Note: the PDK is modified. The flow below ran on IHP SG13G2 with a modified .lib file, in which the cells' delays, pin capacitances and power were randomly rescaled. The results are therefore not those of the original IHP SG13G2. The other PDK files (.lef, .gds, wire RC) are unchanged.

**src/rtl/mp3dec_i2s_tx_pkg.sv**
```systemverilog
// Shared definitions for the MP3 decoder I2S transmitter: states, slot geometry, PCM word layout.
package mp3dec_i2s_tx_pkg;

  typedef enum logic [1:0] {
    S_IDLE  = 2'd0,
    S_RUN   = 2'd1,
    S_DRAIN = 2'd2
  } i2s_state_e;

  localparam int unsigned SLOT_HALF    = 16;
  localparam int unsigned SLOT_NUM     = 32;
  localparam int unsigned SLOT_W       = $clog2(SLOT_NUM);
  localparam int unsigned WORD_W       = 32;
  localparam int unsigned BCLK_DIV_DEF = 8;

  typedef struct packed {
    logic [15:0] left;
    logic [15:0] right;
  } pcm_word_t;

endpackage

```
**src/rtl/mp3dec_bclk_gen.sv**
```systemverilog
// Bit-clock divider: toggles BCLK every BCLK_DIV cycles while running and flags each falling edge.
module mp3dec_bclk_gen #(
  parameter int unsigned BCLK_DIV = 8,
  parameter int unsigned CNT_W    = 8
) (
  input  logic clk,
  input  logic rst,
  input  logic run_i,
  output logic bclk_o,
  output logic fall_evt_c
);

  localparam logic [CNT_W-1:0] DIV_LAST = CNT_W'(BCLK_DIV - 1);

  logic [CNT_W-1:0] div_cnt_q, div_cnt_d;
  logic             bclk_q, bclk_d;
  logic             tc;

  always_comb begin
    div_cnt_d = div_cnt_q;
    bclk_d    = bclk_q;
    tc        = run_i && (div_cnt_q == DIV_LAST);
    if (!run_i) begin
      div_cnt_d = '0;
      bclk_d    = 1'b0;
    end else if (tc) begin
      div_cnt_d = '0;
      bclk_d    = ~bclk_q;
    end else begin
      div_cnt_d = div_cnt_q + CNT_W'(1);
    end
  end

  always_ff @(posedge clk) begin
    if (rst) begin
      div_cnt_q <= '0;
      bclk_q    <= 1'b0;
    end else begin
      div_cnt_q <= div_cnt_d;
      bclk_q    <= bclk_d;
    end
  end

  assign bclk_o     = bclk_q;
  assign fall_evt_c = tc && bclk_q;

endmodule

```
**src/rtl/mp3dec_i2s_tx.sv**
```systemverilog
// I2S master transmitter: prefetches one stereo word from the PCM FIFO and shifts it out MSB first.
module mp3dec_i2s_tx
  import mp3dec_i2s_tx_pkg::*;
#(
  parameter int unsigned BCLK_DIV = BCLK_DIV_DEF,
  parameter int unsigned CNT_W    = 8
) (
  input  logic              Clk,
  input  logic              Rst,
  input  logic              Enable,
  input  logic              fifo_empty,
  output logic              fifo_ren,
  input  logic [WORD_W-1:0] fifo_datain,
  output logic              i2s_bclk,
  output logic              i2s_lrck,
  output logic              i2s_sdata,
  output logic              underrun,
  output logic              busy
);

  i2s_state_e        state_q, state_d;
  logic [SLOT_W-1:0] slot_q, slot_d, slot_nx;
  logic [WORD_W-1:0] shreg_q, shreg_d;
  pcm_word_t         hold_q, hold_d;
  logic              hold_valid_q, hold_valid_d;
  logic              ren_q, ren_d;
  logic              rd_pend_q, rd_pend_d;
  logic              lrck_q, lrck_d;
  logic              und_q, und_d;
  logic              busy_q, busy_d;
  logic              fall_evt;
  logic              frame_ld;

  mp3dec_bclk_gen #(
    .BCLK_DIV(BCLK_DIV),
    .CNT_W   (CNT_W)
  ) u_bclk_gen (
    .clk       (Clk),
    .rst       (Rst),
    .run_i     (state_q != S_IDLE),
    .bclk_o    (i2s_bclk),
    .fall_evt_c(fall_evt)
  );

  always_comb begin
    state_d      = state_q;
    slot_d       = slot_q;
    shreg_d      = shreg_q;
    hold_d       = hold_q;
    hold_valid_d = hold_valid_q;
    lrck_d       = lrck_q;
    und_d        = 1'b0;
    rd_pend_d    = ren_q;
    slot_nx      = slot_q + SLOT_W'(1);
    frame_ld     = fall_evt && (slot_nx == SLOT_W'(1));
    // At most one read in flight; stopped idle does not prefetch.
    ren_d        = !fifo_empty && !hold_valid_q && !ren_q && !rd_pend_q &&
                   !((state_q == S_IDLE) && !Enable);

    case (state_q)
      S_IDLE:  if (Enable) state_d = S_RUN;
      S_RUN:   if (!Enable) state_d = S_DRAIN;
      S_DRAIN: begin
        if (Enable)        state_d = S_RUN;
        else if (frame_ld) state_d = S_IDLE;
      end
      default: state_d = S_IDLE;
    endcase

    if (fall_evt) begin
      slot_d  = slot_nx;
      lrck_d  = (slot_nx >= SLOT_W'(SLOT_HALF));
      shreg_d = {shreg_q[WORD_W-2:0], 1'b0};
    end

    // Frame boundary: stop cleanly, load the held word, or send a silent frame.
    if (frame_ld) begin
      if (state_d == S_IDLE) begin
        slot_d  = '0;
        lrck_d  = 1'b0;
        shreg_d = '0;
      end else if (hold_valid_q) begin
        shreg_d      = hold_q;
        hold_valid_d = 1'b0;
      end else begin
        shreg_d = '0;
        und_d   = 1'b1;
      end
    end

    if (rd_pend_q) begin
      hold_d       = fifo_datain;
      hold_valid_d = 1'b1;
    end

    busy_d = (state_d != S_IDLE);
  end

  always_ff @(posedge Clk) begin
    if (Rst) begin
      state_q      <= S_IDLE;
      slot_q       <= '0;
      shreg_q      <= '0;
      hold_q       <= '0;
      hold_valid_q <= 1'b0;
      ren_q        <= 1'b0;
      rd_pend_q    <= 1'b0;
      lrck_q       <= 1'b0;
      und_q        <= 1'b0;
      busy_q       <= 1'b0;
    end else begin
      state_q      <= state_d;
      slot_q       <= slot_d;
      shreg_q      <= shreg_d;
      hold_q       <= hold_d;
      hold_valid_q <= hold_valid_d;
      ren_q        <= ren_d;
      rd_pend_q    <= rd_pend_d;
      lrck_q       <= lrck_d;
      und_q        <= und_d;
      busy_q       <= busy_d;
    end
  end

  assign fifo_ren  = ren_q;
  assign i2s_lrck  = lrck_q;
  assign i2s_sdata = shreg_q[WORD_W-1];
  assign underrun  = und_q;
  assign busy      = busy_q;

endmodule

```
**config.mk**
```make
export PLATFORM = ihp-sg13g2
export DESIGN_NAME = mp3dec_i2s_tx
export DESIGN_NICKNAME = d
export VERILOG_FILES = /design/src/rtl/mp3dec_i2s_tx_pkg.sv /design/src/rtl/mp3dec_bclk_gen.sv /design/src/rtl/mp3dec_i2s_tx.sv
export SDC_FILE = /design/constraint.sdc
export NUM_CORES = 1
export LEC_CHECK = 0
export BUFFER_PORTS_ARGS = -buffer_cell sg13g2_buf_2
export CAP_MARGIN = 20
export CORE_MARGIN = 30
export CORE_UTILIZATION = 40
export DETAILED_ROUTE_END_ITERATION = 7
export GPL_ROUTABILITY_DRIVEN = 1
export LIB_FILES = /design/modified/sg13g2_stdcell_typ_1p20V_25C.lib
export PLACE_DENSITY = 0.7
export SLEW_MARGIN = 25
export SYNTH_ARGS = -nofsm -noshare
export SYNTH_HDL_FRONTEND = slang
export SYNTH_SLANG_ARGS = --single-unit
```
**constraint.sdc**
```tcl
create_clock -name Clk -period 1.3 [get_ports Clk]
set_clock_uncertainty 0.2 [all_clocks]
set_input_delay 0.26 -clock Clk [delete_from_list [all_inputs] [get_ports Clk]]
set_output_delay 0.26 -clock Clk [all_outputs]
set_load 0.005 [all_outputs]
```
**ihp-sg13g2_excerpts/config.mk**
```make
# Excerpt of ihp-sg13g2/config.mk
# A value set with ?= is a default, which the design's own settings replace.
export DONT_USE_CELLS += \
sg13g2_lgcp_1 \
sg13g2_sighold \
sg13g2_slgcp_1 \
sg13g2_dfrbp_2
export MIN_ROUTING_LAYER    ?= Metal2
export MAX_ROUTING_LAYER    ?= Metal5
```
**ihp-sg13g2_excerpts/tech.lef**
```lef
# Excerpt of ihp-sg13g2/lef/sg13g2_tech.lef
LAYER Metal1
  TYPE ROUTING ;
  DIRECTION HORIZONTAL ;
  PITCH 0.42 ;
  WIDTH 0.16 ;
END Metal1
LAYER Metal2
  TYPE ROUTING ;
  DIRECTION VERTICAL ;
  PITCH 0.48 ;
  WIDTH 0.20 ;
END Metal2
LAYER Metal3
  TYPE ROUTING ;
  DIRECTION HORIZONTAL ;
  PITCH 0.42 ;
  WIDTH 0.20 ;
END Metal3
LAYER Metal4
  TYPE ROUTING ;
  DIRECTION VERTICAL ;
  PITCH 0.48 ;
  WIDTH 0.20 ;
END Metal4
LAYER Metal5
  TYPE ROUTING ;
  DIRECTION HORIZONTAL ;
  PITCH 0.42 ;
  WIDTH 0.20 ;
END Metal5
# Excerpt of ihp-sg13g2/lef/sg13g2_stdcell.lef
SITE CoreSite
  CLASS CORE ;
  SIZE 0.48 BY 3.78 ;
END CoreSite
```
**ihp-sg13g2_excerpts/setRC.tcl**
```tcl
# Excerpt of ihp-sg13g2/setRC.tcl
# Resistance in kohm and capacitance in pF, per um of wire. Final timing uses extracted values instead.
set_layer_rc -layer Metal2 -resistance 2.53519E-03 -capacitance 1.69121E-04
set_layer_rc -layer Metal3 -resistance 1.54329E-03 -capacitance 1.82832E-04
set_layer_rc -layer Metal4 -resistance 6.31424E-04 -capacitance 1.66454E-04
set_layer_rc -layer Metal5 -resistance 6.84051E-04 -capacitance 8.57431E-05
set_wire_rc -signal -resistance 2.07259E-03 -capacitance 1.73072E-04
set_wire_rc -clock -resistance 2.48603E-03 -capacitance 1.44812E-04
```
**ihp-sg13g2_excerpts/modified/cells.lib**
```liberty
/* Modified .lib (not the original IHP SG13G2 values) */
/* An excerpt, not the whole library; the values are the modified ones that the flow read. Cells:
   for some kinds of gate, the type with the most total area after synthesis of the first run. It
   also covers part of the worst setup path after layout of the first run. Some of that path's arcs
   have their delay table, with only the index points near the path's slews and loads. Of an arc's
   conditions, only those that set its delay on the path are kept. Further tables are examples, with
   their first few index points only. Everything else is left out. */
/* /design/modified/sg13g2_stdcell_typ_1p20V_25C.lib (modified) */
library (sg13g2_stdcell_typ_1p20V_25C) {
  delay_model : table_lookup;
  capacitive_load_unit (1,pf);
  leakage_power_unit : "1pW";
  time_unit : "1ns";
  voltage_unit : "1V";
  nom_voltage : 1.2;
  power_lut_template (POWER_7x7ds1) {
    variable_1 : input_transition_time;
    variable_2 : total_output_net_capacitance;
  }
  lu_table_template (TIMING_DELAY_7x7ds1) {
    variable_1 : input_net_transition;
    variable_2 : total_output_net_capacitance;
  }
  power_lut_template (passive_POWER_7x1ds1) {
    variable_1 : input_transition_time;
  }
  cell (sg13g2_a21oi_1) {
    area : 9.072;
    cell_leakage_power : 200.335;
    pin (Y) {
      direction : "output";
      function : "!((A1*A2)+B1)";
      internal_power () {
        related_pin : "B1";
        rise_power (POWER_7x7ds1) {
          index_1 ("0.0186, 0.0966, 0.174");
          index_2 ("0.001, 0.0234");
          values ( \
            "0.00182997, 0.00219508", \
            "0.00178146, 0.00199201", \
            "0.00190712, 0.00192954" \
          );
        }
      }
    }
    pin (A1) {
      direction : "input";
      capacitance : 0.00337559;
    }
    pin (A2) {
      direction : "input";
      capacitance : 0.00341543;
    }
    pin (B1) {
      direction : "input";
      capacitance : 0.00322368;
    }
  }
  cell (sg13g2_a221oi_1) {
    area : 14.5152;
    pin (Y) {
      direction : "output";
      function : "!((A1*A2)+(B1*B2)+C1)";
      timing () {
        related_pin : "A2";
        timing_sense : negative_unate;
        timing_type : combinational;
        when : "(A1 * B1 * !B2 * !C1)";
        cell_rise (TIMING_DELAY_7x7ds1) {
          index_1 ("0.0186, 0.0966");
          index_2 ("0.001, 0.0234");
          values ( \
            "0.0948968, 0.254623", \
            "0.11911, 0.279842" \
          );
        }
      }
    }
    pin (A1) {
      direction : "input";
      capacitance : 0.00332254;
    }
    pin (A2) {
      direction : "input";
      capacitance : 0.00336277;
    }
    pin (B1) {
      direction : "input";
      capacitance : 0.00327547;
    }
    pin (B2) {
      direction : "input";
      capacitance : 0.00338306;
    }
    pin (C1) {
      direction : "input";
      capacitance : 0.00319861;
    }
  }
  cell (sg13g2_and2_1) {
    area : 9.072;
    cell_leakage_power : 136.234;
    pin (X) {
      direction : "output";
      function : "(A*B)";
    }
    pin (A) {
      direction : "input";
      capacitance : 0.00236458;
    }
    pin (B) {
      direction : "input";
      capacitance : 0.00235859;
    }
  }
  cell (sg13g2_and3_1) {
    area : 12.7008;
    pin (X) {
      direction : "output";
      function : "(A*B*C)";
      timing () {
        related_pin : "B";
        timing_sense : positive_unate;
        timing_type : combinational;
        cell_rise (TIMING_DELAY_7x7ds1) {
          index_1 ("0.0186, 0.0966");
          index_2 ("0.001, 0.0234, 0.039");
          values ( \
            "0.0773017, 0.136166, 0.170568", \
            "0.101229, 0.160656, 0.195087" \
          );
        }
      }
    }
    pin (A) {
      direction : "input";
      capacitance : 0.00235822;
    }
    pin (B) {
      direction : "input";
      capacitance : 0.0023384;
    }
    pin (C) {
      direction : "input";
      capacitance : 0.00234591;
    }
  }
  cell (sg13g2_buf_1) {
    area : 7.2576;
    cell_leakage_power : 138.999;
    pin (X) {
      direction : "output";
      function : "A";
    }
    pin (A) {
      direction : "input";
      capacitance : 0.00239919;
    }
  }
  cell (sg13g2_buf_4) {
    area : 14.5152;
    pin (X) {
      direction : "output";
      function : "A";
      timing () {
        related_pin : "A";
        timing_sense : positive_unate;
        timing_type : combinational;
        cell_fall (TIMING_DELAY_7x7ds1) {
          index_1 ("0.0186, 0.0966, 0.174, 0.3294");
          index_2 ("0.001, 0.0936, 0.156");
          values ( \
            "0.0374668, 0.0759876, 0.0972354", \
            "0.0599071, 0.099033, 0.120375", \
            "0.074715, 0.115093, 0.136415", \
            "0.0957864, 0.13907, 0.160467" \
          );
        }
      }
    }
    pin (A) {
      direction : "input";
      capacitance : 0.00392428;
    }
  }
  cell (sg13g2_dfrbpq_1) {
    area : 48.9888;
    cell_leakage_power : 505.411;
    pin (Q) {
      direction : "output";
      function : "IQ";
      timing () {
        related_pin : "CLK";
        timing_sense : non_unate;
        timing_type : rising_edge;
        cell_rise (TIMING_DELAY_7x7ds1) {
          index_1 ("0.0186, 0.0966");
          index_2 ("0.001, 0.0234");
          values ( \
            "0.104729, 0.148443", \
            "0.129902, 0.174" \
          );
        }
      }
    }
    pin (CLK) {
      direction : "input";
      capacitance : 0.00265889;
      internal_power () {
        rise_power (passive_POWER_7x1ds1) {
          index_1 ("0.0186, 0.0966, 0.174");
          values ( \
            "0.0082851, 0.00799537, 0.00801517" \
          );
        }
      }
    }
    pin (D) {
      direction : "input";
      capacitance : 0.00136284;
    }
    pin (RESET_B) {
      direction : "input";
      capacitance : 0.00488319;
    }
    ff (IQ,IQN) {
      clear : "RESET_B'";
      clocked_on : "CLK";
      next_state : "D";
    }
  }
  cell (sg13g2_inv_1) {
    area : 5.4432;
    cell_leakage_power : 119.706;
    pin (Y) {
      direction : "output";
      function : "!(A)";
      timing () {
        related_pin : "A";
        timing_sense : negative_unate;
        timing_type : combinational;
        cell_rise (TIMING_DELAY_7x7ds1) {
          index_1 ("0.0186, 0.0966");
          index_2 ("0.001, 0.0234, 0.039");
          values ( \
            "0.010488, 0.0432974, 0.0653499", \
            "0.020315, 0.0649633, 0.0878944" \
          );
        }
      }
    }
    pin (A) {
      direction : "input";
      capacitance : 0.00286745;
    }
  }
  cell (sg13g2_mux2_1) {
    area : 18.144;
    cell_leakage_power : 438.483;
    pin (X) {
      direction : "output";
      function : "(!S*A0)+(S*A1)";
      timing () {
        related_pin : "A0";
        timing_sense : positive_unate;
        timing_type : combinational;
        cell_rise (TIMING_DELAY_7x7ds1) {
          index_1 ("0.0186, 0.0966");
          index_2 ("0.001, 0.0234, 0.039");
          values ( \
            "0.0482127, 0.0913093, 0.118398", \
            "0.0698852, 0.113185, 0.140333" \
          );
        }
      }
    }
    pin (A0) {
      direction : "input";
      capacitance : 0.00211322;
    }
    pin (A1) {
      direction : "input";
      capacitance : 0.0021923;
    }
    pin (S) {
      direction : "input";
      capacitance : 0.00383824;
    }
  }
  cell (sg13g2_nand2_2) {
    area : 10.8864;
    pin (Y) {
      direction : "output";
      function : "!(A*B)";
      timing () {
        related_pin : "B";
        timing_sense : negative_unate;
        timing_type : combinational;
        cell_fall (TIMING_DELAY_7x7ds1) {
          index_1 ("0.0966, 0.174");
          index_2 ("0.001, 0.0468");
          values ( \
            "0.0476051, 0.141227", \
            "0.0587028, 0.167413" \
          );
        }
      }
    }
    pin (A) {
      direction : "input";
      capacitance : 0.00598303;
    }
    pin (B) {
      direction : "input";
      capacitance : 0.00611305;
    }
  }
  cell (sg13g2_nand2b_1) {
    area : 9.072;
    cell_leakage_power : 243.088;
    pin (Y) {
      direction : "output";
      function : "!(!A_N*B)";
      internal_power () {
        related_pin : "B";
        rise_power (POWER_7x7ds1) {
          index_1 ("0.0186, 0.0966");
          index_2 ("0.001, 0.0234");
          values ( \
            "0.00217968, 0.00234303", \
            "0.00202533, 0.00220231" \
          );
        }
      }
    }
    pin (A_N) {
      direction : "input";
      capacitance : 0.00239913;
    }
    pin (B) {
      direction : "input";
      capacitance : 0.00323715;
    }
  }
  cell (sg13g2_nor3_1) {
    area : 9.072;
    cell_leakage_power : 147.38;
    pin (Y) {
      direction : "output";
      function : "!(A+B+C)";
      timing () {
        related_pin : "A";
        timing_sense : negative_unate;
        timing_type : combinational;
        cell_rise (TIMING_DELAY_7x7ds1) {
          index_1 ("0.0186, 0.0966, 0.174");
          index_2 ("0.001, 0.0234");
          values ( \
            "0.0452923, 0.162605", \
            "0.0603806, 0.178761", \
            "0.0695439, 0.191563" \
          );
        }
      }
    }
    pin (A) {
      direction : "input";
      capacitance : 0.00231845;
    }
    pin (B) {
      direction : "input";
      capacitance : 0.00232714;
    }
    pin (C) {
      direction : "input";
      capacitance : 0.00223205;
    }
  }
  cell (sg13g2_o21ai_1) {
    area : 9.072;
    cell_leakage_power : 143.103;
    pin (Y) {
      direction : "output";
      function : "!((A1+A2)*B1)";
      timing () {
        related_pin : "A1";
        timing_sense : negative_unate;
        timing_type : combinational;
        cell_rise (TIMING_DELAY_7x7ds1) {
          index_1 ("0.0186, 0.0966");
          index_2 ("0.001, 0.0234, 0.039");
          values ( \
            "0.0340892, 0.11405, 0.168802", \
            "0.0486276, 0.130576, 0.185473" \
          );
        }
      }
    }
    pin (A1) {
      direction : "input";
      capacitance : 0.00384357;
    }
    pin (A2) {
      direction : "input";
      capacitance : 0.00380828;
    }
    pin (B1) {
      direction : "input";
      capacitance : 0.00365898;
    }
  }
  cell (sg13g2_or2_2) {
    area : 10.8864;
    cell_leakage_power : 332.876;
    pin (X) {
      direction : "output";
      function : "(A+B)";
      timing () {
        related_pin : "A";
        timing_sense : positive_unate;
        timing_type : combinational;
        cell_rise (TIMING_DELAY_7x7ds1) {
          index_1 ("0.0186, 0.0966, 0.174");
          index_2 ("0.001, 0.0468");
          values ( \
            "0.035286, 0.0732391", \
            "0.0573047, 0.095665", \
            "0.0723461, 0.111842" \
          );
        }
      }
    }
    pin (A) {
      direction : "input";
      capacitance : 0.00218592;
    }
    pin (B) {
      direction : "input";
      capacitance : 0.00203243;
    }
  }
  cell (sg13g2_tiehi) {
    area : 7.2576;
    cell_leakage_power : 70.26;
    pin (L_HI) {
      direction : "output";
      function : "1";
    }
  }
  cell (sg13g2_xor2_1) {
    area : 14.5152;
    cell_leakage_power : 251.351;
    pin (X) {
      direction : "output";
      function : "(A^B)";
      timing () {
        related_pin : "A";
        timing_sense : non_unate;
        timing_type : combinational;
        cell_rise (TIMING_DELAY_7x7ds1) {
          index_1 ("0.0186, 0.0966");
          index_2 ("0.001, 0.0234, 0.039");
          values ( \
            "0.0311249, 0.101054, 0.148947", \
            "0.04629, 0.118597, 0.166646" \
          );
        }
      }
    }
    pin (A) {
      direction : "input";
      capacitance : 0.00482603;
    }
    pin (B) {
      direction : "input";
      capacitance : 0.00431391;
    }
  }
}
```
# results with the modified .lib
# Word-level counts from Yosys, hierarchy flattened
# Cells that the tools add are included.
totals:
  reg_bits: 86
  input_bits: 36
  output_inout_bits: 6
  wordCells: 67
classes:
  add_sub_neg: 2
  n_lt_le_gt_ge: 1
  n_eq_ne: 5
  n_mux: 19
  n_bitwise: 3
  reduce_logical: 24
ops:
  columns: ["cell", "n"]
  rows:
  - ["$mux W32", 4]
  - ["$mux W5", 3]
  - ["$add A8 B1 Y8 const B", 1]
  - ["$eq A8 B3 Y1 const B", 1]
  - ["$logic_and A1 B1 Y1", 8]
  - ["$mux W2", 4]
  - ["$reduce_bool A2 Y1", 4]
  - ["$mux W1", 7]
  - ["$logic_not A1 Y1", 6]
  - ["$pmux W2 S3", 1]
  - ["$reduce_or A3 Y1", 2]
  - ["$add A5 B1 Y5 const B", 1]
  - ["$eq A5 B1 Y1 const B", 1]
  - ["$ge A5 B5 Y1 const B", 1]
  - ["$logic_not A2 Y1", 2]
  - ["$not A1 Y1", 3]
  - ["$eq A2 B1 Y1 const B", 1]
  - ["$eq A2 B2 Y1 const B", 1]
  - ["$ne A2 B2 Y1 const B", 1]
  - ["$reduce_and A2 Y1", 1]
  - ["$reduce_or A2 Y1", 1]

# Logic depth before layout (Yosys ltp)
# Gate-level depths: netlist of the first run.
depth:
  word_depth: 11
  depth_mapped: 7
  depth_no_buf: 4

# Modules after synthesis
# From an unflattened synthesis of the first run, not the netlist that was laid out.
hier_totals:
  cells_unflattened: 414
  area_unflattened_um2: 7145.1
modules_own_cells:
  columns: ["mod", "n_inst", "cells_per_inst", "area_per_inst_um2", "seq_area_each_um2"]
  rows:
  - ["mp3dec_i2s_tx", 1, 369, 6346.8, 3723.1]
  - ["mp3dec_bclk_gen", 1, 45, 798.3, 440.9]

# Worst setup path after synthesis of the first run
# No wires, ideal clock.
synth_timing:
  path_type: "reg2reg"
  startpoint: "reg u_bclk_gen.div_cnt_q[0]"
  endpoint: "reg shreg_q[18]"
  setup_ps: 88
  arrival_ps: 698
  t_required_ps: 1012
  slack_ps: 314
  stages_incl_launch_ff: 8
  path_buffers: 3
  period_less_slack_ps: 986
  path_cell_list: "dfrbpq_1 -> and3_1 -> buf_8 -> and4_1 -> buf_4 -> nand2_2 -> buf_8 -> a221oi_1"
synth_between:
  elab_chain_len: 10
  word_cells_on_any_way: 11
  classes_between: "1 x eq/ne; 5 x mux; 5 x reduce/logical"
synth_rtl:
  columns: ["element", "line", "rtl"]
  rows:
  - ["start, declared", "mp3dec_bclk_gen.sv:15", "logic [CNT_W-1:0] div_cnt_q, div_cnt_d;"]
  - ["start signal, assigned", "mp3dec_bclk_gen.sv:39", "div_cnt_q <= div_cnt_d;"]
  - ["$eq A8 B3 Y1 *", "mp3dec_bclk_gen.sv:22", "tc = run_i && (div_cnt_q == DIV_LAST);"]
  - ["$logic_and A1 B1 Y1 *", "mp3dec_bclk_gen.sv:22", null]
  - ["$logic_and A1 B1 Y1 *", "mp3dec_bclk_gen.sv:45", "assign fall_evt_c = tc && bclk_q;"]
  - ["$logic_and A1 B1 Y1", "mp3dec_i2s_tx.sv:55", "frame_ld = fall_evt && (slot_nx == SLOT_W'(1));"]
  - ["$mux W2", "mp3dec_i2s_tx.sv:65", "else if (frame_ld) state_d = S_IDLE;"]
  - ["$mux W2", "mp3dec_i2s_tx.sv:64", "if (Enable) state_d = S_RUN;"]
  - ["$pmux W2 S3", "mp3dec_i2s_tx.sv:60", "case (state_q)"]
  - ["$logic_not A2 Y1", "mp3dec_i2s_tx.sv:78", "if (state_d == S_IDLE) begin"]
  - ["$mux W32", "mp3dec_i2s_tx.sv:78", null]
  - ["$mux W32", "mp3dec_i2s_tx.sv:77", "if (frame_ld) begin"]
  - ["end signal, assigned", "mp3dec_i2s_tx.sv:114", "shreg_q <= shreg_d;"]
  - ["end, declared", "mp3dec_i2s_tx.sv:23", "logic [WORD_W-1:0] shreg_q, shreg_d;"]
# Every way passes the cells marked *; elsewhere a longest branch is shown, timed or not.
# A chain may end at the register's enable or synchronous reset.

# Worst setup path after layout of the first run
layout_timing:
  startpoint: "reg u_bclk_gen.div_cnt_q[1]"
  endpoint: "reg shreg_q[11]"
# The elaborated chain is that of the path after synthesis.

# The excerpt's cells in the synthesized netlist of the first run
synth_cell_usage:
  columns: ["cell", "n", "total_area_um2"]
  rows:
  - ["dfrbpq_1", 85, 4164.0]
  - ["a21oi_1", 68, 616.9]
  - ["a221oi_1", 31, 450.0]
  - ["nand2b_1", 39, 353.8]
  - ["nor3_1", 33, 299.4]
  - ["inv_1", 37, 201.4]
  - ["buf_1", 22, 159.7]
  - ["buf_4", 8, 116.1]
  - ["xor2_1", 5, 72.6]
  - ["o21ai_1", 7, 63.5]
  - ["mux2_1", 3, 54.4]
  - ["and2_1", 4, 36.3]
  - ["and3_1", 1, 12.7]
  - ["nand2_2", 1, 10.9]
  - ["or2_2", 1, 10.9]
  - ["tiehi", 1, 7.3]
  - ["other types (18)", 132, 1262.8]
  - ["total", 478, 7892.6]

# Cell delays on the worst setup path of the routed design of the first run
# With extracted wires. A load is pins plus wire; the timer also models wire resistance, so a delay can differ from the table's value at that load.
layout_path_start:
  path_type: "reg2reg"
  launch_clk_at_ns: 0.1697
layout_path_arcs:
  columns: ["cell", "arc", "edges", "input_wire_delay_ns", "input_slew_ns", "fanout", "load_cap_pF", "cell_delay_ns"]
  rows:
  - ["dfrbpq_1", "CLK->Q", "rise->rise", 0.0000, 0.0149, 4, 0.0188, 0.1381]
  - ["and3_1", "B->X", "rise->rise", 0.0002, 0.0562, 2, 0.0072, 0.1052]
  - ["and4_1", "C->X", "rise->rise", 0.0000, 0.0364, 5, 0.0272, 0.1842]
  - ["nand2_2", "B->Y", "rise->fall", 0.0003, 0.0996, 8, 0.0452, 0.1379]
  - ["buf_4", "A->X", "fall->fall", 0.0008, 0.1302, 8, 0.0450, 0.0845]
  - ["buf_4", "A->X", "fall->fall", 0.0014, 0.0305, 8, 0.0428, 0.0579]
  - ["a221oi_1", "A2->Y", "fall->rise", 0.0007, 0.0278, 1, 0.0039, 0.1182]
layout_path_end:
  arrival_ns: 0.9991
  t_required_ns: 1.1769
  slack_ns: 0.1778

# results with the modified .lib
==> results of run 1 <==
==> how the worst max path moves through the flow <==
stage | start | end | slack, ns | cells after the start
after detailed placement | Enable | shreg_q[18] | 0.14 | 7
after global placement | Enable | shreg_q[4] | 0.18 | 6
after global routing | u_bclk_gen.div_cnt_q[3] | shreg_q[16] | 0.10 | 6
after CTS | u_bclk_gen.div_cnt_q[1] | shreg_q[14] | 0.19 | 6
after floorplan | u_bclk_gen.div_cnt_q[0] | shreg_q[18] | 0.31 | 7
final | u_bclk_gen.div_cnt_q[1] | shreg_q[11] | 0.18 | 6
==> stage by stage <==
stage	hold WS, ns	instances
2_1_floorplan	-0.0290	562
3_3_place_gp	-0.0290	617
3_5_place_dp	-0.0272	617
4_1_cts	0.000534	671
5_1_grt	0.00506	671
6_report	-0.00217	671
==> routing by layer <==
layer	wire, um	share of wire (%)	vias up	GRT usage [%]
Metal5	0	0	-	0
Metal4	552	4.0	0	0
Metal3	5690	41	80	7.25
Metal2	7680	55	1579	12.7
Metal1	-	-	2011	-
==> sequential cells by signal, indices dropped and copies added, names as in the netlist <==
signal,count
state_q,2
slot_q,5
hold_valid_q,1
u_bclk_gen.div_cnt_q,8
rd_pend_q,1
u_bclk_gen.bclk_o,1
hold_q,32
underrun,1
shreg_q,32
busy,1
fifo_ren,1
==> cells in the mapped netlist, drive strengths merged, types with 2 or more instances <==
| cell type | n | area (um^2) |
|---|---|---|
| nor3 | 34 | 316 |
| a21oi | 69 | 631 |
| and2 | 4 | 36.3 |
| inv | 37 | 201 |
| a221oi | 31 | 450 |
| xor2 | 5 | 72.6 |
| dlygate4sd2 | 2 | 29.0 |
| nand3 | 36 | 327 |
| mux2 | 3 | 54.4 |
| nand2b | 41 | 383 |
| xnor2 | 3 | 43.5 |
| nand2 | 39 | 287 |
| nor2b | 4 | 36.3 |
| nor2 | 17 | 127 |
| o21ai | 7 | 63.5 |
| dfrbpq | 85 | 4160 |
| buf | 43 | 466 |
| nor4 | 5 | 54.4 |
| nand4 | 6 | 65.3 |
==> area by class of cell <==
class	instances	area share, %
Sequential cell	85	41.2
Multi-Input combinational cell	309	29.8
Timing Repair Buffer	127	12.6
Clock buffer	28	8.40
Tie cell	85	6.10
Inverter	37	1.99
==> cell families (layout without fill, tap and decap cells) <==
logic type,after synthesis,in the layout
xor+xnor,8,8
flops,85,85
compound gates,108,108
buf+inv,83,192
simple gates,190,190
mux,3,3
other cells,1,85
==> critical path: cells and delay by family, from the launching register on <==
kind / cells / cell delay, ns
simple gates: 3 / 0.43
flops: 1 / 0.14
buf+inv: 2 / 0.14
compound gates: 1 / 0.12
==> power breakdown <==
part | internal [mW] | total (mW) | switching, mW
combinational | 0.0933 | 0.214 | 0.121
clock | 1.67 | 2.51 | 0.837
sequential | 2.70 | 2.72 | 0.0177
total | 4.46 | 5.44 | 0.975
==> summary.txt, run 1 <==
Place
  – GP Congestion: 0.484
  – Setup Slack @ Placement: 0.143 ns
  – DP Area: 8840 um^2
  – Port bufs: 41
  – Detailed Place HPWL: 10500 um

Setup path
  – FF-to-FF path depth: 6
  – Worst reg2reg path startpoint: u_bclk_gen.div_cnt_q[1]
  – Worst Setup End Kind: register
  – WS Path Type: reg -> reg
  – CP Data Arrival Time: 1.00 ns
  – Worst setup SP type: register
  – Worst reg2reg setup slack: 0.18 ns
  – Reg-to-Reg End: shreg_q[11]
  – Slowest CP cell: and4_1
  – Critical Path Most Common Cell: buf_4
  – Critical path peak fanout: 8
  – CP Cell Sequence: and3_1 -> and4_1 -> nand2_2 -> buf_4 -> buf_4 -> a221oi_1
  – Worst Path Required: 1.18 ns
  – CP peak stage delay: 0.18 ns

Final layout
  – Fin nets: 698
  – Share of cells above drive strength 1: 12.5%
  – Fillers: 1122
  – Post-route design area: 10100 um^2
  – Reg area: 4160 um^2
  – Final core occ: 51.6%
  – Antenna Cells: 0
  – Area Overhead vs Synth: 28.1%
  – Commonest cells after routing, fill and taps aside: dfrbpq_1 (85), tiehi (85), a21oi_1 (68)
  – Multi-input logic area: 3010 um^2

Timing
  – Fmax: 891 MHz
  – Final Hold Fails: 4
  – Relative slew slack: 91.3%
  – Max-slew violation count: 0
  – Final Setup Violations: 0
  – Period Utilization, post-route: 86.3%
  – Max-fanout violation count: 1
  – Final setup margin: 0.178 ns
  – RSZ-0062 raised after global routing: false
  – Worst-Margin Slew: 0.218 ns
  – Setup TNS: 0 ns
  – Final Critical Period: 1.12 ns
  – WHS: -0.00217 ns

Floorplanning
  – Initial Utilization: 40.3%
  – Ports: 42
  – Total die area: 40200 um^2
  – Cell row count: 37
  – Die width: 200 um
  – Core area: 19600 um^2
  – Tap Count: 0
  – Chip height: 200 um

Synth
  – Synth Register Bits: 85
  – Mapped Area: 7890 um^2
  – Yosys cell types: 34
  – Ys flop type: dfrbpq_1
  – XOR/XNOR share of the synthesized area: 1.47%
  – Syn_area_per_cell: 16.5 um^2
  – Compound-Gate Fraction of Synth Area: 14.7%
  – YS warnings: 1
  – Simple-gate portion of the synthesized area: 21.3%
  – Largest family of logic cells by synthesized area: simple AND/OR/NAND/NOR gates
  – Seq/Total Area, Yosys: 52.8%
  – Post-Syn Instances: 478
  – Mux cell area share after synthesis: 0.690%

Min path
  – Hold depth: 2
  – Hold Startpoint: u_bclk_gen.div_cnt_q[7]
  – Hold EP: u_bclk_gen.div_cnt_q[7]
  – Hold/Removal Path Class: reg -> reg

Clock tree
  – Num CTS Buffers: 17
  – CTS clk-pin slew, worst paths: 0.01 ns
  – CTS H-tree lvls: 4
  – Skew-Pair Late Insertion Delay: 0.17 ns
  – PostCTS Resize Cnt: 0
  – Hold_buf cts: 26
  – Clock buffer depth: 2
  – Setup bufs post-CTS: 0
  – Total clock sinks: 85
  – Clk root buf: buf_8
  – TritonCTS clock tree: done

GRT
  – Grt ovf: 0
  – Total Routing Usage GR: 4.84%
  – Largest net degree at the start of global routing: 17
  – Global-route wire length before repair: 22600 um
  – Initial antenna violation count: 0
  – Vias in the first global route: 3815

Flow run
  – Max-cap violations: 0

Drt
  – Routed WL: 13900 um
  – Initial DRT Pass Iterations: 4
  – DRT iter0 DRCs: 189
  – Remaining antenna violation count: 0
  – Post-DR wirelength/cell: 20.7 um
  – DRC Markers: 0
  – Vias: 3670
  – Post-DR vias/cell: 5.47

Pwr
  – Maximum vdd drop: 16600 uV
  – PD cells: 538 nW/um^2
  – Leak Pwr: 788 nW
  – Total power: 5.44 mW

Status
  – Outcome: finished, violations left
  – Failing checks: negative hold slack, max-fanout violations
Power figures use the tool's default switching activity.
==> inputs of run 2 (changes only) <==
--- a/config.mk
+++ b/config.mk
@@ -16,4 +16,5 @@
 export SLEW_MARGIN = 25
 export SYNTH_ARGS = -nofsm -noshare
 export SYNTH_HDL_FRONTEND = slang
+export SYNTH_HIERARCHICAL = 1
 export SYNTH_SLANG_ARGS = --single-unit
# results with the modified .lib
==> run 2 against run 1 <==
Register-to-register slack worse by 0.08 ns; the run still ends with negative hold slack, max-fanout violations unresolved; final cell count down 8.8%; sequential power about the same; clock power down 37%; die area down 6.7%; worst hold slack worse by 0.0029 ns; worst setup slack worse by 0.076 ns; largest cell class unchanged; core utilization up 0.39 points.
==> summary.txt, run 2 <==
Drt
  – Initial DRT Pass Iterations: 4 (unchanged)
  – Vias: 3002 (-18%)
  – Post-DR wirelength/cell: 20.0 um (-3.7%)
  – Remaining antenna violation count: 0 (unchanged)
  – DRC Markers: 0 (unchanged)
  – Post-DR vias/cell: 4.91 (-10%)
  – Routed WL: 12200 um (-12%)
  – DRT iter0 DRCs: 116 (-39%)

Final layout
  – Antenna Cells: 0 (unchanged)
  – Multi-input logic area: 2450 um^2 (-19%)
  – Area Overhead vs Synth: 28.0%
  – Fillers: 1013 (-9.7%)
  – Fin nets: 639 (-8.5%)
  – Reg area: 4160 um^2 (unchanged)
  – Share of cells above drive strength 1: 13.6% (+1.0 points)
  – Biggest regs: hold_q: 32 flops, shreg_q: 32 flops, u_bclk_gen/div_cnt_q: 8 flops
  – Commonest cells after routing, fill and taps aside: nand2_1 (102), dfrbpq_1 (85), tiehi (85)
  – Commonest non-fill, non-tap cell in the layout: nand2_1

Timing
  – Final Setup Violations: 0 (unchanged)
  – Final Critical Period: 1.20 ns (+0.0760 ns)
  – RSZ-0062 raised after global routing: false
  – Fmax: 835 MHz (-6.3%)
  – Relative slew slack: 92.8% (+1.5 points)
  – Period Utilization, post-route: 92.2% (+5.8 points)
  – Setup TNS: 0 ns (unchanged)
  – Max-slew violation count: 0 (unchanged)
  – Worst-Margin Slew: 0.181 ns (-0.0371 ns)
  – WHS: -0.00510 ns (-0.00293 ns)
  – Max-fanout violation count: 1 (unchanged)
  – Final Hold Fails: 2 (-2)

Min path
  – Hold Startpoint: fifo_ren
  – Hold/Removal Path Class: reg -> reg

Setup path
  – Crit path from: state_q[0]
  – CP Cell Sequence: or2_1 -> nor2b_2 -> nand2_1 -> nor4_1 -> buf_2 -> nand2b_2 -> nor2_2 -> and4_1 -> buf_1 -> buf_2 -> a21o_1
  – WS Path Type: reg -> reg
  – Worst Path Required: 1.21 ns (+0.03 ns)
  – Critical path peak fanout: 8 (unchanged)
  – Worst Setup End Kind: register
  – CP Data Arrival Time: 1.11 ns (+0.11 ns)
  – CP peak stage delay: 0.13 ns (-0.05 ns)
  – Slowest CP cell: dfrbpq_1
  – Worst setup SP type: register
  – Critical Path Most Common Cell: buf_2
  – Worst reg2reg path startpoint: state_q[0]

Synth
  – Synth Register Bits: 85 (unchanged)
  – Yosys cell types: 31 (-8.8%)
  – Area share of the largest cell type after synthesis: 58.3% (+5.5 points)
  – Most frequent cells after synthesis: nand2_1 (102), dfrbpq_1 (85), a21oi_1 (39), inv_1 (35), o21ai_1 (34)
  – Mapped Area: 7150 um^2 (-9.5%)
  – Largest cells by area after synthesis: dfrbpq_1 (58%), nand2_1 (10%), a21o_1 (5.7%)
  – Seq/Total Area, Yosys: 58.3% (+5.5 points)
  – Post-Syn Instances: 414 (-13%)
  – Most common cell in the synthesized netlist: nand2_1
  – YS warnings: 4 (+3)
  – Syn_area_per_cell: 17.3 um^2 (+4.5%)
  – Ys flop type: dfrbpq_1
  – Dominant cell type by area after synthesis: dfrbpq_1

Status
  – Outcome: finished, violations left
  – Failing checks: negative hold slack, max-fanout violations

Flow run
  – Max-cap violations: 0 (unchanged)

Clock tree
  – CTS clk-pin slew, worst paths: 0.02 ns (about the same)
  – Skew-Pair Late Insertion Delay: 0.19 ns (+0.02 ns)
  – Num CTS Buffers: 17 (unchanged)
  – CTS H-tree lvls: 4 (unchanged)
  – Clock buffer depth: 2 (unchanged)
  – Total clock sinks: 85 (unchanged)
  – TritonCTS clock tree: done
  – Clk root buf: buf_4

Floorplanning
  – Total die area: 37500 um^2 (-6.7%)
  – Core area: 17600 um^2 (-10%)
  – Initial Utilization: 40.6% (+0.36 points)
  – Tap Count: 0 (unchanged)
  – Die width: 194 um (-3.4%)
  – Ports: 42 (unchanged)
  – Cell row count: 35 (-5.4%)
  – Chip height: 194 um (-3.4%)

GRT
  – Grt ovf: 0 (unchanged)
  – Global-route wire length before repair: 19600 um (-13%)
  – Total Routing Usage GR: 4.64% (-0.19 points)
  – Largest net degree at the start of global routing: 17 (unchanged)
  – Vias in the first global route: 3218 (-16%)
  – Initial antenna violation count: 0 (unchanged)

Place
  – Detailed Place HPWL: 9340 um (-11%)
  – Port bufs: 41 (unchanged)
  – GP Congestion: 0.489 (+1.1%)

Pwr
  – Maximum vdd drop: 6060 uV (-64%)
  – Leak Pwr: 700 nW (-11%)
  – PD cells: 494 nW/um^2 (-8.2%)
run 2: changes by cell type in the layout (fill, tap and decap cells not counted), moves of 15 or more:
cell / change
nor3_1: -32
a21oi_1: -29
buf_1: -26
buf_8: +15
nand3_1: -33
buf_16: -16
o21ai_1: +27
a221oi_1: -31
nand2_1: +64
nand2b_1: -37
a21o_1: +31
run 2: final timing paths:
| kind | end | slack, ns | cells past startpoint |
|---|---|---|---|
| max | shreg_q[31] | 0.10 | 11 |
| min | rd_pend_q | -0.005 | 1 |
| max reg2reg | shreg_q[31] | 0.10 | 11 |
| min reg2reg | rd_pend_q | -0.005 | 1 |
run 2: routing by layer:
metal	track usage (%)	routed length (um)	vias up
Metal1	-	-	1714
Metal2	11.9	6950	1268
Metal3	7.20	5120	20
Metal4	0	155	0
Metal5	0	0	-
run 2: layout make-up:
cell class,count,area share (%)
clock buffers,28,5.38
repair buffers,111,13.5
inverters,35,2.08
tie cells,85,6.75
multi-input cells,268,26.7
flip-flops and latches,85,45.5
run 2: where the power goes:
part / internal, mW / switching (mW) / total [mW]
logic: 0.0995 / 0.107 / 0.206
registers: 2.70 / 0.0167 / 2.71
clock network: 0.908 / 0.684 / 1.59
run 2: worst max-delay path: cells and delay by family (launching register included):
kind / cells / cell delay [ns]
and+or+nand+nor: 7 / 0.46
buffers and inverters: 3 / 0.22
DFF: 1 / 0.13
AOI/OAI and AO/OA: 1 / 0.09
run 2: through the flow:
step	worst slack, ns	utilization (%)	instance area (um^2)	instances	power, mW
after floorplan	0.0968	-	7750	497	2.81
after global placement	0.111	45.8	8050	547	2.87
after detailed placement	0.0776	45.8	8050	547	2.87
after CTS	0.0649	51.9	9130	611	4.55
after global routing	0.0154	52.0	9140	612	4.68
final	0.102	52.0	9140	612	4.51
run 2: cells by family (layout without fill, tap and decap cells):
kind of cell / Yosys count / after routing / synth area share, %
compound gates: 105 / 105 / 15.0
xor+xnor: 11 / 11 / 2.23
buf+inv: 59 / 174 / 7.34
flops: 85 / 85 / 58.3
other cells: 2 / 85 / 0.203
simple gates: 152 / 152 / 17.0
run 2: timing repair:
item | in CTS | in global routing
hold buffers | 36 | 0
endpoints found under the setup margin | 0 | 20
setup buffers | 0 | 1
hold endpoints to repair | 36 | 0
resized for setup | 0 | 1
==> inputs of run 3 (changes only) <==
--- a/config.mk
+++ b/config.mk
@@ -8,11 +8,12 @@
 export BUFFER_PORTS_ARGS = -buffer_cell sg13g2_buf_2
 export CAP_MARGIN = 20
 export CORE_MARGIN = 30
-export CORE_UTILIZATION = 40
+export CORE_UTILIZATION = 58
 export DETAILED_ROUTE_END_ITERATION = 7
 export GPL_ROUTABILITY_DRIVEN = 1
 export LIB_FILES = /design/modified/sg13g2_stdcell_typ_1p20V_25C.lib
-export PLACE_DENSITY = 0.7
+export PLACE_DENSITY = 0.93
+export RECOVER_POWER = 25
 export SLEW_MARGIN = 25
 export SYNTH_ARGS = -nofsm -noshare
 export SYNTH_HDL_FRONTEND = slang
# results with the modified .lib
==> run 3 against run 2 <==
The run ends with max-fanout violations unresolved; worst hold slack gained 0.0080 ns; fmax shrank 2.2%; wire length grew 10%; clock power is essentially flat; critical endpoint is now shreg_q[18]; largest cell class unchanged; highest routed layer unchanged.
==> summary.txt, run 3 (synthesis gave the netlist of run 2 again) <==
Status
  – Outcome: finished, violations left
  – Failing checks: max-fanout violations

Timing
  – Final Setup Violations: 0 (unchanged)
  – Setup TNS: 0 ns (unchanged)
  – WHS: 0.00291 ns (+0.00801 ns)
  – Period Utilization, post-route: 94.2% (+2.0 points)
  – Final Critical Period: 1.22 ns (+0.0265 ns)
  – Fmax: 816 MHz (-2.2%)
  – RSZ-0062 raised after global routing: false
  – Relative slew slack: 93.9% (+1.1 points)
  – Final setup margin: 0.0752 ns (-0.0265 ns)
  – Worst-Margin Slew: 0.153 ns (-0.0275 ns)
  – Max-slew violation count: 0 (unchanged)
  – Max-fanout violation count: 1 (unchanged)
  – Final Hold Fails: 0 (-2)

Final layout
  – Antenna Cells: 0 (unchanged)
  – Biggest regs: hold_q: 32 flops, shreg_q: 32 flops, u_bclk_gen/div_cnt_q: 8 flops
  – Fin nets: 640 (+0.16%)
  – Post-route design area: 9130 um^2 (-0.14%)
  – Area Overhead vs Synth: 27.8%
  – Commonest non-fill, non-tap cell in the layout: nand2_1
  – Commonest cells after routing, fill and taps aside: nand2_1 (102), dfrbpq_1 (85), tiehi (85)
  – Share of cells above drive strength 1: 13.1% (-0.51 points)

Floorplanning
  – Core area: 12100 um^2 (-31%)
  – Tap Count: 0 (unchanged)
  – Initial Utilization: 59.0% (+18 points)
  – Cell row count: 29 (-17%)
  – Chip height: 171 um (-12%)
  – Ports: 42 (unchanged)
  – Total die area: 29200 um^2 (-22%)
  – Die width: 171 um (-12%)

Setup path
  – Critical path peak fanout: 8 (unchanged)
  – FF-to-FF path depth: 11 (unchanged)
  – Reg-to-Reg End: shreg_q[18]
  – WS Path Type: reg -> reg
  – Worst setup SP type: register
  – Worst reg2reg setup slack: 0.08 ns (-0.03 ns)
  – Worst reg2reg path startpoint: state_q[0]
  – Worst Setup End Kind: register
  – Worst Path Required: 1.21 ns (about the same)
  – CP Data Arrival Time: 1.13 ns (+0.02 ns)

GRT
  – Grt ovf: 0 (unchanged)
  – Initial antenna violation count: 0 (unchanged)
  – Largest net degree at the start of global routing: 17 (unchanged)
  – Total Routing Usage GR: 6.55% (+1.9 points)
  – Vias in the first global route: 3327 (+3.4%)
  – Global-route wire length before repair: 21500 um (+9.6%)

Flow run
  – Max-cap violations: 0 (unchanged)

Pwr
  – Switching portion of total power: 18.1% (+0.18 points)
  – Psw: 0.817 mW (+1.2%)
  – PD cells: 495 nW/um^2 (+0.33%)
  – Leak Pwr: 314 nW (-55%)
  – Internal power: 3.70 mW (about the same)
  – Combinational Power Share: 4.7% (about the same)
  – Maximum vdd drop: 5830 uV (-3.8%)
  – Register share of total power: 60.0% (about the same)
  – Clock share of power: 35.2% (about the same)

Clock tree
  – Num CTS Buffers: 17 (unchanged)
  – CTS clk-pin slew, worst paths: 0.02 ns (about the same)
  – Clock buffer depth: 2 (unchanged)
  – Clk root buf: buf_4
  – TritonCTS clock tree: done
  – CTS H-tree lvls: 4 (unchanged)
  – Skew-Pair Late Insertion Delay: 0.20 ns (about the same)
  – Total clock sinks: 85 (unchanged)

Drt
  – Remaining antenna violation count: 0 (unchanged)
  – WL Metal3: 4880 um (-4.7%)
  – Initial DRT Pass Iterations: 4 (unchanged)
  – DRC Markers: 0 (unchanged)
  – DRT iter0 DRCs: 191 (+65%)
  – Post-DR wirelength/cell: 21.9 um (+9.9%)
  – Routed WL: 13500 um (+10%)
  – Post-DR vias/cell: 5.37 (+9.4%)
  – Wire length on Metal2: 7900 um (+14%)
  – Metal4 WL post-DR: 677 um (+340%)
  – Vias: 3289 (+9.6%)

Place
  – Port bufs: 41 (unchanged)
  – Setup Slack @ Placement: 0.0699 ns (-0.00770 ns)
  – DP Area: 8050 um^2 (about the same)
  – GP Congestion: 0.489 (about the same)
  – Detailed Place HPWL: 9230 um (-1.2%)

Min path
  – Hold depth: 1 (unchanged)
  – Hold EP: underrun
  – Hold Startpoint: hold_valid_q
  – Hold/Removal Path Class: reg -> reg
-- run 3: cell types whose count changed in the layout (fill, tap and decap cells not counted), sizes merged --
cell  delta
buf      +1
-- run 3: worst max-delay path by stage --
| stage | depth (start not counted) | end | startpoint |
|---|---|---|---|
| 2_1_floorplan | 10 | shreg_q[10] | state_q[0] |
| 3_3_place_gp | 11 | shreg_q[16] | state_q[0] |
| 3_5_place_dp | 11 | shreg_q[16] | state_q[0] |
| 4_1_cts | 11 | shreg_q[16] | state_q[0] |
| 5_1_grt | 11 | shreg_q[15] | state_q[1] |
| 6_report | 11 | shreg_q[18] | state_q[0] |
-- run 3: critical path, stage by stage, from the launching register on --
cell      delay, ns
dfrbpq_1       0.14
or2_1          0.06
nor2b_2        0.07
nand2_1        0.04
nor4_1         0.08
buf_2          0.08
nand2b_2       0.06
nor2_2         0.05
and4_1         0.12
buf_2          0.07
buf_2          0.08
a21o_1         0.09
-- run 3: layout make-up --
| class | count | area [um^2] |
|---|---|---|
| Clock buffer | 28 | 492 |
| Timing Repair Buffer | 112 | 1220 |
| Tie cell | 85 | 617 |
| Sequential cell | 85 | 4160 |
| Inverter | 35 | 191 |
| Multi-Input combinational cell | 268 | 2450 |
| Fill cell | 474 | 2970 |
-- run 3: stage by stage --
stage	power [mW]	utilization, %	instances
detailed placement	2.87	66.5	549
global placement	2.87	66.5	549
finish	4.52	75.5	613
CTS	4.52	75.4	613
floorplan	2.81	-	497
global route	4.68	75.5	613
-- run 3: power by group through the flow --
stage / Clock [mW] / Sequential [mW] / Combinational, mW
floorplan: 0 / 2.72 / 0.0876
global placement: 0 / 2.73 / 0.139
detailed placement: 0 / 2.73 / 0.143
CTS: 1.61 / 2.71 / 0.201
global route: 1.72 / 2.72 / 0.238
finish: 1.59 / 2.71 / 0.215
-- run 3: repair_timing --
item	CTS	global route
hold buffers	36	0
endpoints found under the setup margin	0	14
endpoints found under the hold margin	35	0
setup buffers	0	0
resized for setup	0	2
-- run 3: per-layer routing --
layer / track usage [%] / part of all wire [%]
Metal5: 0 / 0
Metal4: 0.0463 / 5.0
Metal3: 8.46 / 36
Metal2: 18.9 / 59
